[src/rtl/mips_fetch_unit_pkg.sv]
// Shared types and constants for the MIPS instruction-fetch stage.
// Opcode constants are provided for benches and decode-side tooling.
package mips_fetch_unit_pkg;

  typedef enum logic [1:0] {
    StFetch = 2'd0,
    StHold  = 2'd1,
    StFault = 2'd2
  } fetch_state_e;

  localparam int unsigned WordBytes = 4;

  localparam logic [5:0] OpBeq = 6'h04;
  localparam logic [5:0] OpBne = 6'h05;
  localparam logic [5:0] OpJ   = 6'h02;

endpackage

[src/rtl/mips_next_pc.sv]
// Combinational next-PC select (jump / taken branch / sequential) and
// program-window range check for the fetch stage.
module mips_next_pc
  import mips_fetch_unit_pkg::*;
#(
  parameter int unsigned ADDR_WIDTH   = 32,
  parameter logic [31:0] RESET_VECTOR = 32'h0,
  parameter int unsigned MEMORY_DEPTH = 32
) (
  input  logic [ADDR_WIDTH-1:0] pc_plus_4_i,
  input  logic [25:0]           instr_idx_i,
  input  logic                  branch_eq_i,
  input  logic                  branch_ne_i,
  input  logic                  jump_i,
  input  logic                  zero_i,
  output logic [ADDR_WIDTH-1:0] next_pc_o,
  output logic                  in_range_o
);

  localparam logic [ADDR_WIDTH-1:0] BaseAddr    = RESET_VECTOR[ADDR_WIDTH-1:0];
  localparam logic [ADDR_WIDTH:0]   WindowBytes = (ADDR_WIDTH+1)'(MEMORY_DEPTH * WordBytes);

  logic [ADDR_WIDTH-1:0] w_jump_target;
  logic [ADDR_WIDTH-1:0] w_branch_offset;
  logic [ADDR_WIDTH-1:0] w_branch_target;
  logic [ADDR_WIDTH-1:0] w_rel_addr;
  logic                  w_taken;

  // Jump keeps the top region bits of pc+4 when the address is wider than 28 bits.
  if (ADDR_WIDTH > 28) begin : g_jump_region
    assign w_jump_target = {pc_plus_4_i[ADDR_WIDTH-1:28], instr_idx_i, 2'b00};
  end else begin : g_jump_flat
    assign w_jump_target = {instr_idx_i, 2'b00};
  end

  assign w_branch_offset = {{(ADDR_WIDTH-18){instr_idx_i[15]}}, instr_idx_i[15:0], 2'b00};
  assign w_branch_target = pc_plus_4_i + w_branch_offset;
  assign w_taken         = (branch_eq_i & zero_i) | (branch_ne_i & ~zero_i);

  always_comb begin
    next_pc_o = pc_plus_4_i;
    if (jump_i) begin
      next_pc_o = w_jump_target;
    end else if (w_taken) begin
      next_pc_o = w_branch_target;
    end
  end

  // Offset from the base wraps modulo 2^ADDR_WIDTH, so addresses below the base land far out.
  assign w_rel_addr = next_pc_o - BaseAddr;
  assign in_range_o = ({1'b0, w_rel_addr} < WindowBytes);

endmodule

[src/rtl/mips_fetch_unit.sv]
// Instruction-fetch stage: PC, req/ack fetch from variable-latency memory,
// one-entry hold register, branch/jump resolution, sticky range fault.
module mips_fetch_unit
  import mips_fetch_unit_pkg::*;
#(
  parameter int unsigned ADDR_WIDTH   = 32,
  parameter logic [31:0] RESET_VECTOR = 32'h0,
  parameter int unsigned MEMORY_DEPTH = 32,
  parameter int unsigned CNT_WIDTH    = 16
) (
  input  logic                  clk,
  input  logic                  reset,
  output logic                  imem_req_o,
  output logic [ADDR_WIDTH-1:0] imem_addr_o,
  input  logic                  imem_ack_i,
  input  logic [31:0]           imem_data_i,
  output logic [31:0]           instr_o,
  output logic                  instr_valid_o,
  output logic [ADDR_WIDTH-1:0] instr_pc_o,
  output logic [ADDR_WIDTH-1:0] pc_plus_4_o,
  input  logic                  stall_i,
  input  logic                  branch_eq_i,
  input  logic                  branch_ne_i,
  input  logic                  jump_i,
  input  logic                  zero_i,
  output logic                  fault_o,
  output logic [CNT_WIDTH-1:0]  retired_cnt_o
);

  localparam logic [ADDR_WIDTH-1:0] BaseAddr = RESET_VECTOR[ADDR_WIDTH-1:0];

  fetch_state_e          r_state, w_state_next;
  logic [ADDR_WIDTH-1:0] r_pc, w_pc_next;
  logic [31:0]           r_instr, w_instr_next;
  logic [ADDR_WIDTH-1:0] r_instr_pc, w_instr_pc_next;
  logic [CNT_WIDTH-1:0]  r_cnt, w_cnt_next;

  logic [ADDR_WIDTH-1:0] w_pc_plus_4;
  logic [ADDR_WIDTH-1:0] w_next_pc;
  logic                  w_in_range;

  assign w_pc_plus_4 = r_instr_pc + ADDR_WIDTH'(WordBytes);

  mips_next_pc #(
    .ADDR_WIDTH   (ADDR_WIDTH),
    .RESET_VECTOR (RESET_VECTOR),
    .MEMORY_DEPTH (MEMORY_DEPTH)
  ) u_next_pc (
    .pc_plus_4_i (w_pc_plus_4),
    .instr_idx_i (r_instr[25:0]),
    .branch_eq_i (branch_eq_i),
    .branch_ne_i (branch_ne_i),
    .jump_i      (jump_i),
    .zero_i      (zero_i),
    .next_pc_o   (w_next_pc),
    .in_range_o  (w_in_range)
  );

  always_ff @(posedge clk or posedge reset) begin
    if (reset) begin
      r_state    <= StFetch;
      r_pc       <= BaseAddr;
      r_instr    <= '0;
      r_instr_pc <= BaseAddr;
      r_cnt      <= '0;
    end else begin
      r_state    <= w_state_next;
      r_pc       <= w_pc_next;
      r_instr    <= w_instr_next;
      r_instr_pc <= w_instr_pc_next;
      r_cnt      <= w_cnt_next;
    end
  end

  // Branch/jump inputs only matter on the consume cycle of HOLD.
  always_comb begin
    w_state_next    = r_state;
    w_pc_next       = r_pc;
    w_instr_next    = r_instr;
    w_instr_pc_next = r_instr_pc;
    w_cnt_next      = r_cnt;
    unique case (r_state)
      StFetch: begin
        if (imem_ack_i) begin
          w_instr_next    = imem_data_i;
          w_instr_pc_next = r_pc;
          w_state_next    = StHold;
        end
      end
      StHold: begin
        if (!stall_i) begin
          w_cnt_next   = r_cnt + CNT_WIDTH'(1);
          w_pc_next    = w_next_pc;
          w_state_next = w_in_range ? StFetch : StFault;
        end
      end
      StFault: begin
        w_state_next = StFault;
      end
      default: begin
        w_state_next = StFault;
      end
    endcase
  end

  // Request is gated by reset so it drops immediately on an asynchronous pulse.
  assign imem_req_o    = (r_state == StFetch) & ~reset;
  assign imem_addr_o   = r_pc;
  assign instr_o       = r_instr;
  assign instr_valid_o = (r_state == StHold);
  assign instr_pc_o    = r_instr_pc;
  assign pc_plus_4_o   = w_pc_plus_4;
  assign fault_o       = (r_state == StFault);
  assign retired_cnt_o = r_cnt;

endmodule

[config.mk]
export PLATFORM = ihp-sg13g2
export DESIGN_NAME = mips_fetch_unit
export DESIGN_NICKNAME = d
export VERILOG_FILES = /design/src/rtl/mips_fetch_unit_pkg.sv /design/src/rtl/mips_next_pc.sv /design/src/rtl/mips_fetch_unit.sv
export SDC_FILE = /design/constraint.sdc
export NUM_CORES = 1
export LEC_CHECK = 0
export BUFFER_PORTS_ARGS = -buffer_cell sg13g2_buf_1
export CORE_MARGIN = 20
export CORE_UTILIZATION = 55
export CTS_CLUSTER_SIZE = 5
export DETAILED_ROUTE_END_ITERATION = 8
export PLACE_DENSITY = 0.94
export SLEW_MARGIN = 10
export SYNTH_ARGS = -nofsm -noshare
export SYNTH_HDL_FRONTEND = slang
export SYNTH_HIERARCHICAL = 1
export SYNTH_SLANG_ARGS = --single-unit
export TNS_END_PERCENT = 10
[constraint.sdc]
create_clock -name clk -period 4.11 [get_ports clk]
set_input_delay 0.822 -clock clk [delete_from_list [all_inputs] [get_ports clk]]
set_output_delay 0.822 -clock clk [all_outputs]
set_load 0.03 [all_outputs]
# == Word level (Yosys, flattened, before mapping) ==
# Cells that the tools add are included.
# totals
reg_bits,114
latch_bits,0
mem_bits_rw,0
rom_bits,0
in_bits,40
output_inout_bits,147
wordCells,30
memories,0
# classes
addsub,3
mul,0
div_mod_pow,0
order_cmp,1
eq_ne,4
shift,0
n_mux,6
bitwise,7
reduce_logical,4
# op_table
cell,count
32-bit 2-to-1 mux,2
"32-bit by 3-bit adder with 32-bit output, second input constant",1
32-bit adder,1
"32-bit by 8-bit < comparator with 1-bit output, second input constant",1
"16-bit by 1-bit adder with 16-bit output, second input constant",1
2-bit 2-to-1 mux,3
2-bit AND reduction,3
"2-bit inequality test, second input constant",2
2-bit case mux with 2 select lines,1
1-bit AND,3
1-bit NOT,3
"2-bit by 1-bit equality test with 1-bit output, second input constant",1
"2-bit equality test, second input constant",1
2-bit logical NOT,1
1-bit bitwise OR,1

# == Longest topological paths before layout ==
# Gate-level depths: netlist of run 1.
# logic_depth
depth_word,9
ltp_mapped,21
depth_no_buf,18

# == By module ==
# The synthesis of run 1 kept the hierarchy.
# modules_own_cells
module,instances,cells_per_inst,area_per_inst_um2,seq_area_each_um2
mips_fetch_unit,1,349,8892.4,5584.7
mips_next_pc,1,446,4419.4,0.0

# == Worst setup path after synthesis of run 1 ==
# OpenSTA, ideal clock, no wires.
# synth_timing
path_type,register to register
from,register r_instr_pc[2] (netlist: instr_pc_o[2])
to,register r_state[1]
t_arrival_ns,3.271
setup_slack_ns,0.720
path_stages_with_launch,20
path_buffers,2
period_less_slack_ns,3.390
cell_sequence,dfrbpq_1 nand4_1 nor4_2 buf_8 nand3_1 xnor2_1 buf_2 nor4_1 nand2_1 mux2_1 nor3_1 nand2b_1 o21ai_1 mux2_1 mux2_1 nand3b_1 nor4_2 and4_1 nor2_1 a21o_1
# synth_via
elab_chain_len,8
# synth_rtl
item,line_no,source
start: declaration,mips_fetch_unit.sv:35,"logic [ADDR_WIDTH-1:0] r_instr_pc, w_instr_pc_next;"
start signal: assignment,mips_fetch_unit.sv:64,r_instr_pc <= BaseAddr;
start signal: assignment,mips_fetch_unit.sv:70,r_instr_pc <= w_instr_pc_next;
32-bit by 3-bit adder with 32-bit output *,mips_fetch_unit.sv:42,assign w_pc_plus_4 = r_instr_pc + ADDR_WIDTH'(WordBytes);
named net pc_plus_4_o[20],mips_fetch_unit.sv:20,"output logic [ADDR_WIDTH-1:0] pc_plus_4_o,"
32-bit adder,mips_next_pc.sv:37,assign w_branch_target = pc_plus_4_i + w_branch_offset;
32-bit 2-to-1 mux *,mips_next_pc.sv:44,end else if (w_taken) begin
32-bit 2-to-1 mux *,mips_next_pc.sv:42,if (jump_i) begin
32-bit by 8-bit < comparator with 1-bit output *,mips_next_pc.sv:51,"assign in_range_o = ({1'b0, w_rel_addr} < WindowBytes);"
named net w_in_range,mips_fetch_unit.sv:40,logic w_in_range;
2-bit 2-to-1 mux *,mips_fetch_unit.sv:94,w_state_next = w_in_range ? StFetch : StFault;
2-bit 2-to-1 mux *,mips_fetch_unit.sv:91,if (!stall_i) begin
2-bit case mux with 2 select lines *,mips_fetch_unit.sv:82,unique case (r_state)
end signal: assignment,mips_fetch_unit.sv:61,r_state <= StFetch;
end signal: assignment,mips_fetch_unit.sv:67,r_state <= w_state_next;
end: declaration,mips_fetch_unit.sv:32,"fetch_state_e r_state, w_state_next;"
# The timed path passes the listed nets; every way through them passes the cells marked *. The select of a mux whose other input is x is not followed.
# A chain may end at the register's enable or synchronous reset.

# == Worst setup path after layout of run 1 ==
# layout_timing
from,register r_instr_pc[3] (netlist: instr_pc_o[3])
to,register r_state[1]
# layout_via
elab_chain_len,8
# layout_rtl
item,line_no,source
32-bit by 3-bit adder with 32-bit output *,mips_fetch_unit.sv:42,
32-bit adder,mips_next_pc.sv:37,
32-bit 2-to-1 mux,mips_next_pc.sv:44,
32-bit 2-to-1 mux *,mips_next_pc.sv:42,
named net w_next_pc[28],mips_fetch_unit.sv:39,logic [ADDR_WIDTH-1:0] w_next_pc;
32-bit by 8-bit < comparator with 1-bit output *,mips_next_pc.sv:51,
named net w_in_range,mips_fetch_unit.sv:40,
2-bit 2-to-1 mux *,mips_fetch_unit.sv:94,
2-bit 2-to-1 mux *,mips_fetch_unit.sv:91,
2-bit case mux with 2 select lines *,mips_fetch_unit.sv:82,
# Marked as above.

==> results of run 1 <==
synthesized netlist by cell type (all sizes together), types with 16 or more instances:
cell,n
and2,17
nand2,61
nand3,40
o21ai,46
dfrbpq,114
mux2,116
nand4,35
inv,29
a21oi,36
nor2,54
nor4,17
nor3,28
buf,57
xnor2,41
xor2,16
worst reg2reg max path: stages, from the launching register on:
cell and delay, ns:
dfrbpq_1 0.24, nand4_1 0.27, buf_1 0.16, nor2_1 0.21
nand2_1 0.12, xnor2_1 0.18, nor2_1 0.10, nand4_1 0.19
a221oi_1 0.43, a22oi_1 0.24, or2_1 0.18, a221oi_1 0.37
mux2_1 0.25, xor2_1 0.11, nor4_1 0.17, and4_1 0.18
nor2_1 0.04, a21o_1 0.11
power by group:
group	internal, W	total, W	switching (W)
clock	0.00116	0.00162	0.000459
sequential	0.00208	0.00240	0.000311
combinational	0.000893	0.00251	0.00162
total	0.00414	0.00653	0.00239
placed cells by master, fill, tap and decap left out, types with 7 or more instances in the layout:
cell	n
buf_1	265
mux2_1	114
dfrbpq_1	114
nand2_1	61
nor2_1	53
o21ai_1	46
inv_1	43
xnor2_1	41
nand3_1	40
nand4_1	35
buf_8	33
a21oi_1	32
nor3_1	26
and2_1	16
xor2_1	16
buf_16	16
nor4_1	14
a22oi_1	13
nor2b_1	10
a21o_1	9
nand3b_1	9
or2_1	9
nand2b_1	8
and4_1	7
a221oi_1	7
cell type report:
class                      count  area, sq um  share of cell area
multi-input combinational    595         6960               0.430
sequential                   114         5580               0.345
timing repair buffer         265         1920               0.119
clock buffer                  49         1500              0.0928
inverter                      29          158             0.00974
clock inverter                14         76.2             0.00470
layer usage:
metal,track usage,vias to the layer above
Metal5,0,-
Metal2,0.303,3339
Metal3,0.165,412
Metal4,0.00173,10
Metal1,-,3447
final timing paths:
check                                        from                end  slack [ns]  cells past startpoint
worst max register to register      instr_pc_o[3]         r_state[1]        0.46                     17
worst min register to register  retired_cnt_o[15]  retired_cnt_o[15]        0.27                      1
worst min-delay path            retired_cnt_o[15]  retired_cnt_o[15]        0.27                      1
max in group asynchronous                   reset    imem_addr_o[10]        2.42                      6
worst max-delay path                instr_pc_o[3]         r_state[1]        0.46                     17
min in group asynchronous                   reset   retired_cnt_o[8]        0.95                      3
per-stage QoR:
stage	utilization	setup WS, ns	cell area [sq um]	std cells
2_1_floorplan	-	0.720	13300	795
3_3_place_gp	0.624	0.746	14600	1003
3_5_place_dp	0.624	0.583	14600	1003
4_1_cts	0.691	0.489	16200	1066
5_1_grt	0.691	0.278	16200	1066
6_report	0.691	0.464	16200	1066
state kept, by name (all words and copies together) (netlist names):
register / flops
imem_addr_o: 32
instr_o: 32
instr_pc_o: 32
retired_cnt_o: 16
r_state: 2
kinds of logic after synthesis:
kind of cell	share of synthesized area
AO/OA/AOI/OAI	0.0843
flip-flops	0.420
buffers and inverters	0.0575
AND/OR/NAND/NOR	0.218
multiplexers	0.158
XOR/XNOR	0.0622
==> impl_results.md, run 1 <==
- GPL Wtd Cong: about 0.6
- Final number of hold-violating endpoints: 0
- Die Ht: 196 microns
- Worst-margin pin slew: 0.465 ns
- Gr usage total: 0.113
- # rows: 40
- Routed Wire Length: 33000 microns
- Fraction of layout cells with a size suffix above 1: 0.0610
- CP Cell Sequence: nand4_1 -> buf_1 -> nor2_1 -> nand2_1 -> xnor2_1 -> nor2_1 -> nand4_1 -> a221oi_1 -> a22oi_1 -> or2_1 -> a221oi_1 -> mux2_1 -> xor2_1 -> nor4_1 -> and4_1 -> nor2_1 -> a21o_1
- Lkg Pwr: 575 nW
- CP Max Fanout: 6
- Global-route wire length before repair: 49800 microns
- CTS root buf: buf_8
- Post-route DRC: 0
- Period minus WS final: ~3.6 ns
- PwrDens: 403 nW/um^2
- Clk Latency, worst-skew pair: 0.38 ns
- Antenna-violating nets left: 0
- Period utilization: 0.887
- Buf/Inv on CP: 1
- Fmax: 274 MHz
- Highest routed metal layer: Metal5
- Detail Placement HPWL: 25700 microns
- Vias in the first global route: 6610
- Sequential share of the synthesized area: 0.420
- Hold WC Path Type: flip-flop to flip-flop
- Top post-synthesis cells by area: dfrbpq_1 (42%), mux2_1 (16%), xnor2_1 (4.5%), nand2_1 (3.3%), o21ai_1 (3.1%)
- Unrepaired setup endpoints after global routing: no
- Core area: between 20000 and 25000 sq um
- Setup-failing EPs final: 0
- PnR Total Power: 0.00653 W
- CTS tree: built
- Worst Setup Start Kind: flip-flop
- Clk buf depth: 3
- Fill cells: 1065
- Grt total ovfl: 0
- Layout area overhead: 21.8%
- Die width: roughly 200 microns
- Clock skew: 0.0277 ns
- Setup TNS: 0 ns
- Setup bufs post-CTS: 0
- Flops & latches, synth: roughly 110
- Nets@finish: 1094
- Initial antenna violation count: 0
- Max stage delay on crit path: 0.43 ns
- Yosys Warn Count: 4
- Port-buffer cells: 186
- Post-cts sizing count: 0
- Largest net degree at the start of global routing: 17
- Routed wl Metal4: 2270 microns
- CP Capture Type: flip-flop
- Largest delay share family, worst path: simple AND/OR/NAND/NOR gates
- Worst path arrival time: 3.91 ns
- Detailed-routing wirelength on Metal2: about 17000 microns
- Antenna Diode Count: 0
- Metal3 WL post-DR: 13900 microns
- Syn_nets: between 800 and 900
- Synth cell types: 39
- Post-synth top flop: dfrbpq_1
- Tapcell count: 0
- H-Tree Depth: 5
- Avg Cell Area, Syn: 16.7 sq um
- WS Path Type: flip-flop to flip-flop
- Cts hold-fix bufs: 0
- Die ar.: 38200 sq um
- Final Max Slew Viols: 0
- # IOs: 187
- Most Frequent Cell on Critical Path: nor2_1
- Post-Syn Area: 13300 sq um
- Failing checks: max-fanout violations
- Clk slew on worst S/H paths: ~0.020 ns
- Cts bufs inserted: 49
- Initial Utilization: 0.568
- 1st-iter DRT viols: around 640
- Peak supply drop: 5.75 mV
- Max cap viols: 0
- Slowest CP cell: a221oi_1
- Vias after detailed routing: 7208
- Outcome: finished with violations
- Max-fanout violation count: 1
- Mean number of vias per cell: 6.76
- Worst Path Required: 4.37 ns
- Clock Sinks: 114
- Routed len/inst: 31.0 microns
- Top cell type's share of synthesized area: 0.420
- Cell taking the most area after synthesis: dfrbpq_1
- Hold slack: 0.274 ns
- Worst rel slew slack: 0.815
- Syn Inst Count: 795
- DRT Pass-1 Iters: 5
(Power assumes the default switching activity.)
==> run 2, diff against run 1 <==
==> constraint.sdc (replaced) <==
create_clock -name clk -period 4.11 [get_ports clk]
set_input_delay 1.0275 -clock clk [delete_from_list [all_inputs] [get_ports clk]]
set_output_delay 1.0275 -clock clk [all_outputs]
set_load 0.03 [all_outputs]
==> impl_results.md, run 2 (synthesized netlist as in run 1, its figures left out) <==
- Setup bufs post-CTS: 0
- Vias in the first global route: about 6700
- CP Max Fanout: 7
- Antenna-violating nets left: 0
- Worst-margin pin slew: 0.447 ns
- R2r setup slk: 0.31 ns
- WS Path Type: flip-flop to flip-flop
- Area occupied by registers: ~5600 sq um
- Die ar.: 38200 sq um
- # rows: 40
- Cts hold-fix bufs: 0
- Initial Utilization: 0.568
- Worst Setup SP: instr_pc_o[2]
- CTS root buf: buf_8
- Multi-input logic area: 6960 sq um
- Worst Path Required: approximately 4.4 ns
- Largest net degree at the start of global routing: 17
- # IOs: approximately 190
- Failing checks: max-fanout violations
- Routed Wire Length: 33300 microns
- Die Ht: about 200 microns
- Clk Latency, worst-skew pair: roughly 0.37 ns
- Period utilization: 0.924
- Antenna Diode Count: 0
- Fraction of layout cells with a size suffix above 1: 0.0611
- Die width: 196 microns
- Setup-failing EPs final: 0
- Critical Path End: r_state[1]
- Clock skew: 0.0101 ns
- Layout area overhead: 21.6%
- Routed len/inst: 31.3 microns
- R2R cell count: 17
- Max cap viols: 0
- Unrepaired setup endpoints after global routing: no
- Fill cells: 1030
- Gr usage total: 0.113
- Placed cell area: around 15000 sq um
- RR Endpoint: r_state[1]
- Period minus WS final: 3.80 ns
- Mean number of vias per cell: 6.71
- Setup TNS: 0 ns
- Max stage delay on crit path: 0.44 ns
- Peak supply drop: 5.06 mV
- Outcome: finished with violations
- Fmax: 263 MHz
- Final Cell Area: 16200 sq um
- Clk slew on worst S/H paths: around 0.020 ns
- CP Cell Sequence: nand4_1 -> nor4_2 -> nand3_1 -> xnor2_1 -> nor4_1 -> nand2_1 -> mux2_1 -> nor3_1 -> nand2b_1 -> o21ai_1 -> mux2_1 -> mux2_1 -> nand3b_1 -> nor4_2 -> and4_1 -> nor2_1 -> a21o_1
- Slowest CP cell: nor4_2
- Hold slack: between 0.2 and 0.3 ns
- H-Tree Depth: 5
- Most Frequent Cell on Critical Path: mux2_1
- Worst R2R Start: instr_pc_o[2]
- Hold WC Path Type: flip-flop to flip-flop
- Global-route wire length before repair: 49700 microns
- CTS tree: built
- Final Max Slew Viols: 0
- Final number of hold-violating endpoints: 0
- Vias after detailed routing: 7143
- Clk buf depth: 3
- Nets@finish: ~1100
- Commonest non-fill, non-tap cells in the layout: buf_1 (263), mux2_1 (114), dfrbpq_1 (114)
- Worst Setup Start Kind: flip-flop
- 1st-iter DRT viols: 722
- Clock Sinks: ~110
- Cts bufs inserted: 49
- Max-fanout violation count: 1
- PwrDens: 404 nW/um^2
- Initial antenna violation count: 0
- DRT Pass-1 Iters: 4
- Port-buffer cells: 186
- Worst path arrival time: 4.05 ns
- Commonest non-fill, non-tap cell in the layout: buf_1
- Post-route DRC: 0
- GPL Wtd Cong: between 0.5 and 0.6
- Detail Placement HPWL: around 26000 microns
- Tapcell count: 0
- Core area: 23400 sq um
- Grt total ovfl: 0
- Post-cts sizing count: 0
- CP Capture Type: flip-flop
- Worst rel slew slack: 0.822
- Lkg Pwr: 582 nW
-- run 2: cell count changes in the layout (fill, tap and decap cells not counted) --
cell	before	now
buf_1	265	263
-- run 2: worst min path at each step --
stage	startpoint	to	slack, ns	cells after the start
finish	retired_cnt_o[10]	retired_cnt_o[10]	0.30	1
global route	retired_cnt_o[8]	retired_cnt_o[8]	0.31	1
CTS	retired_cnt_o[11]	retired_cnt_o[11]	0.29	1
detailed placement	retired_cnt_o[15]	retired_cnt_o[15]	0.27	1
global placement	retired_cnt_o[15]	retired_cnt_o[15]	0.27	1
floorplan	r_state[1]	r_state[1]	0.29	1
-- run 2: area by class of cell --
type	instances	share of cell area
clock buffer	49	0.0929
timing repair buffer	263	0.118
inverter	29	0.00975
clock inverter	14	0.00471
sequential	114	0.345
multi-input combinational	595	0.430
-- run 2: metal layers --
| metal | wire (microns) | global-route usage | vias to the layer above | part of all wire |
|---|---|---|---|---|
| Metal1 | - | - | 3441 | - |
| Metal4 | 2190 | 0.00277 | 2 | 0.066 |
| Metal2 | 17000 | 0.299 | 3317 | 0.51 |
| Metal3 | 14000 | 0.167 | 383 | 0.42 |
| Metal5 | 18 | 0 | - | 0.00054 |
-- run 2: stage by stage --
stage          setup WS [ns]  utilization  power (W)  cells
2_1_floorplan          0.720            -    0.00421    795
3_3_place_gp           0.666        0.623    0.00478   1001
3_5_place_dp           0.511        0.623    0.00486   1001
4_1_cts                0.427        0.691    0.00652   1064
5_1_grt                0.128        0.691    0.00681   1064
6_report               0.311        0.691    0.00654   1064
-- run 2: where the power goes --
part / switching (W) / internal [W]
Sequential: 0.000310 / 0.00208
Clock: 0.000466 / 0.00116
Combinational: 0.00162 / 0.000892
Total: 0.00240 / 0.00414
-- run 2: worst max-delay path: cells and delay by family (launching register included) --
family | cells | cell delay, ns
AND/OR/NAND/NOR | 11 | 2.33
multiplexers | 3 | 0.51
AO/OA/AOI/OAI | 2 | 0.32
XOR/XNOR | 1 | 0.27
flip-flops | 1 | 0.25
==> run 3, diff against run 2 <==
PLACE_DENSITY = 0.92   (was 0.94)
SYNTH_HIERARCHICAL = default   (was 1)
==> impl_results.md, run 3 <==
- Routed len/inst: around 31 microns
- Flops & latches, synth: between 100 and 150
- Most Frequent Cell on Critical Path: buf_1
- Clock Sinks: 114
- Worst path arrival time: 2.67 ns
- Synth cell count leaders: dfrbpq_1 (114), nand2_1 (95), mux2_1 (83)
- Sequential share of the synthesized area: 0.381
- GPL Wtd Cong: 0.622
- Tapcell count: 0
- Initial Utilization: 0.567
- DRT Pass-1 Iters: 5
- Die ar.: 41300 sq um
- Max cap viols: 0
- Clock skew: 0.0112 ns
- Nets@finish: ~1200
- PwrDens: 376 nW/um^2
- Post-route DRC: 0
- Mean number of vias per cell: 6.72
- Unrepaired setup endpoints after global routing: no
- Clk slew on worst S/H paths: approximately 0.02 ns
- Final Max Slew Viols: 0
- Period utilization: 0.899
- Cts hold-fix bufs: 0
- Global-route wire length before repair: 56200 microns
- Setup-failing EPs final: 0
- # rows: 42
- Max stage delay on crit path: 0.40 ns
- Syn Inst Count: 948
- Die width: 203 microns
- Synth cell types: 35
- Avg Cell Area, Syn: approximately 15 sq um
- Core area: 25800 sq um
- Fill cells: 1228
- CP Capture Type: primary output
- Fmax: 271 MHz
- Commonest non-fill, non-tap cell in the layout: buf_1
- Detail Placement HPWL: 29500 microns
- Clk buf depth: 3
- Lkg Pwr: 655 nW
- Worst Path Required: 3.08 ns
- Final number of hold-violating endpoints: 0
- Yosys Warn Count: 1
- H-Tree Depth: 5
- PnR Total Power: approximately 0.0065 W
- Setup TNS: 0 ns
- Antenna Diode Count: 0
- # IOs: 187
- Layout area overhead: 17.7%
- CP Max Fanout: 8
- Slowest CP cell: nor4_2
- CTS root buf: buf_8
- Cts bufs inserted: 49
- Routed Wire Length: 36800 microns
- Commonest non-fill, non-tap cells in the layout: buf_1 (277), dfrbpq_1 (114), nand2_1 (95)
- Top cell type's share of synthesized area: 0.381
- CP Cell Sequence: buf_1 -> nand3_1 -> nor4_2 -> nand4_1 -> nor2_1 -> nand2_1 -> xor2_1 -> inv_1 -> buf_1
- Die Ht: 203 microns
- Cell taking the most area after synthesis: dfrbpq_1
- Largest net degree at the start of global routing: 17
- Peak supply drop: 5.00 mV
- Period minus WS final: 3.69 ns
- Largest delay share family, worst path: simple AND/OR/NAND/NOR gates
- Outcome: finished with violations
- Initial antenna violation count: 0
- Setup bufs post-CTS: 0
- Port-buffer cells: around 190
- Hold WC Path Type: flip-flop to flip-flop
- Max-fanout violation count: 1
- Grt total ovfl: 0
- Clk Latency, worst-skew pair: 0.37 ns
- Vias in the first global route: between 7000 and 8000
- Failing checks: max-fanout violations
- Gr usage total: 0.117
- WS Path Type: flip-flop to primary output
- Post-cts sizing count: 0
- Fraction of layout cells with a size suffix above 1: 0.0501
- Syn_nets: 988
- Worst-margin pin slew: 0.400 ns
- Post-synth top flop: dfrbpq_1
- Top post-synthesis cells by area: dfrbpq_1 (38%), mux2_1 (10%), nand2_1 (4.7%), o21ai_1 (4.4%), xnor2_1 (3.5%)
- Worst Setup Start Kind: flip-flop
- 1st-iter DRT viols: ~650
- Vias after detailed routing: a little over 8000
- Most common cell in the netlist: dfrbpq_1
- Antenna-violating nets left: 0
- Worst rel slew slack: 0.841
- CTS tree: built
- Post-Syn Area: 14700 sq um
- Buf/Inv on CP: 3
run 3: cell types whose count changed after synthesis, sizes merged, moves of 9 or more:
cell    delta
a22oi      +9
inv       +25
nand2     +34
o21ai     +25
nand4     -11
a221oi    +15
and2      +16
buf       +33
a21oi     +19
mux2      -33
run 3: power by group:
group,switching [W],internal [W],total (W)
Sequential,0.000283,0.00205,0.00233
Clock,0.000448,0.00116,0.00161
Combinational,0.00166,0.000876,0.00254
Total,0.00239,0.00409,0.00648
run 3: per-stage QoR:
stage | area [sq um] | utilization | hold WS [ns] | std cells | worst slack (ns)
finish | 17300 | 0.668 | 0.288 | 1198 | 0.415
global route | 17300 | 0.668 | 0.303 | 1198 | 0.131
CTS | 17300 | 0.668 | 0.290 | 1198 | 0.447
detailed placement | 15700 | 0.607 | 0.283 | 1135 | 0.854
global placement | 15700 | 0.607 | 0.268 | 1135 | 0.970
floorplan | 14700 | - | 0.282 | 948 | 0.919
run 3: cell families after synthesis:
logic type	after synthesis	share of synthesized area
and+or+nand+nor	362	0.229
AOI/OAI and AO/OA	185	0.130
muxes	89	0.118
xor gates and xnor gates	54	0.0535
buffers and inverters	144	0.0881
DFF	114	0.381
run 3: layer usage:
| metal | wire (microns) | vias to the layer above | track usage |
|---|---|---|---|
| Metal1 | - | 3923 | - |
| Metal4 | 2590 | 13 | 0.00828 |
| Metal2 | 17600 | 3715 | 0.281 |
| Metal3 | 16500 | 395 | 0.188 |
| Metal5 | 41 | - | 0 |
run 3: area by class of cell:
cell class,instances,area [sq um],share of cell area
Clock buffer,49,1500,0.0872
Clock inverter,14,76.2,0.00442
Inverter,54,294,0.0170
Sequential cell,114,5580,0.324
Multi-Input combinational cell,690,7780,0.451
Timing Repair Buffer,277,2010,0.117
run 3: final timing paths:
check                                  start  depth (start not counted)  slack, ns                 to
max                            instr_pc_o[2]                          9       0.42    pc_plus_4_o[30]
min                        retired_cnt_o[10]                          1       0.29  retired_cnt_o[10]
max reg2reg                    instr_pc_o[4]                         17       0.78         r_state[1]
min reg2reg                retired_cnt_o[10]                          1       0.29  retired_cnt_o[10]
max in group asynchronous              reset                          6       2.19  retired_cnt_o[12]
min in group asynchronous              reset                          2       1.02     instr_pc_o[31]
run 3: worst register-to-register path, stage delays in order, from the launching register on:
cell	delay, ns
dfrbpq_1	0.19
buf_1	0.16
and3_2	0.20
buf_1	0.19
nand4_1	0.32
xor2_1	0.30
xnor2_1	0.13
nor4_2	0.28
and2_1	0.16
a221oi_1	0.12
buf_1	0.21
buf_1	0.17
a221oi_1	0.15
or3_1	0.12
a22oi_1	0.11
or4_1	0.20
nor4_2	0.13
a21oi_1	0.08
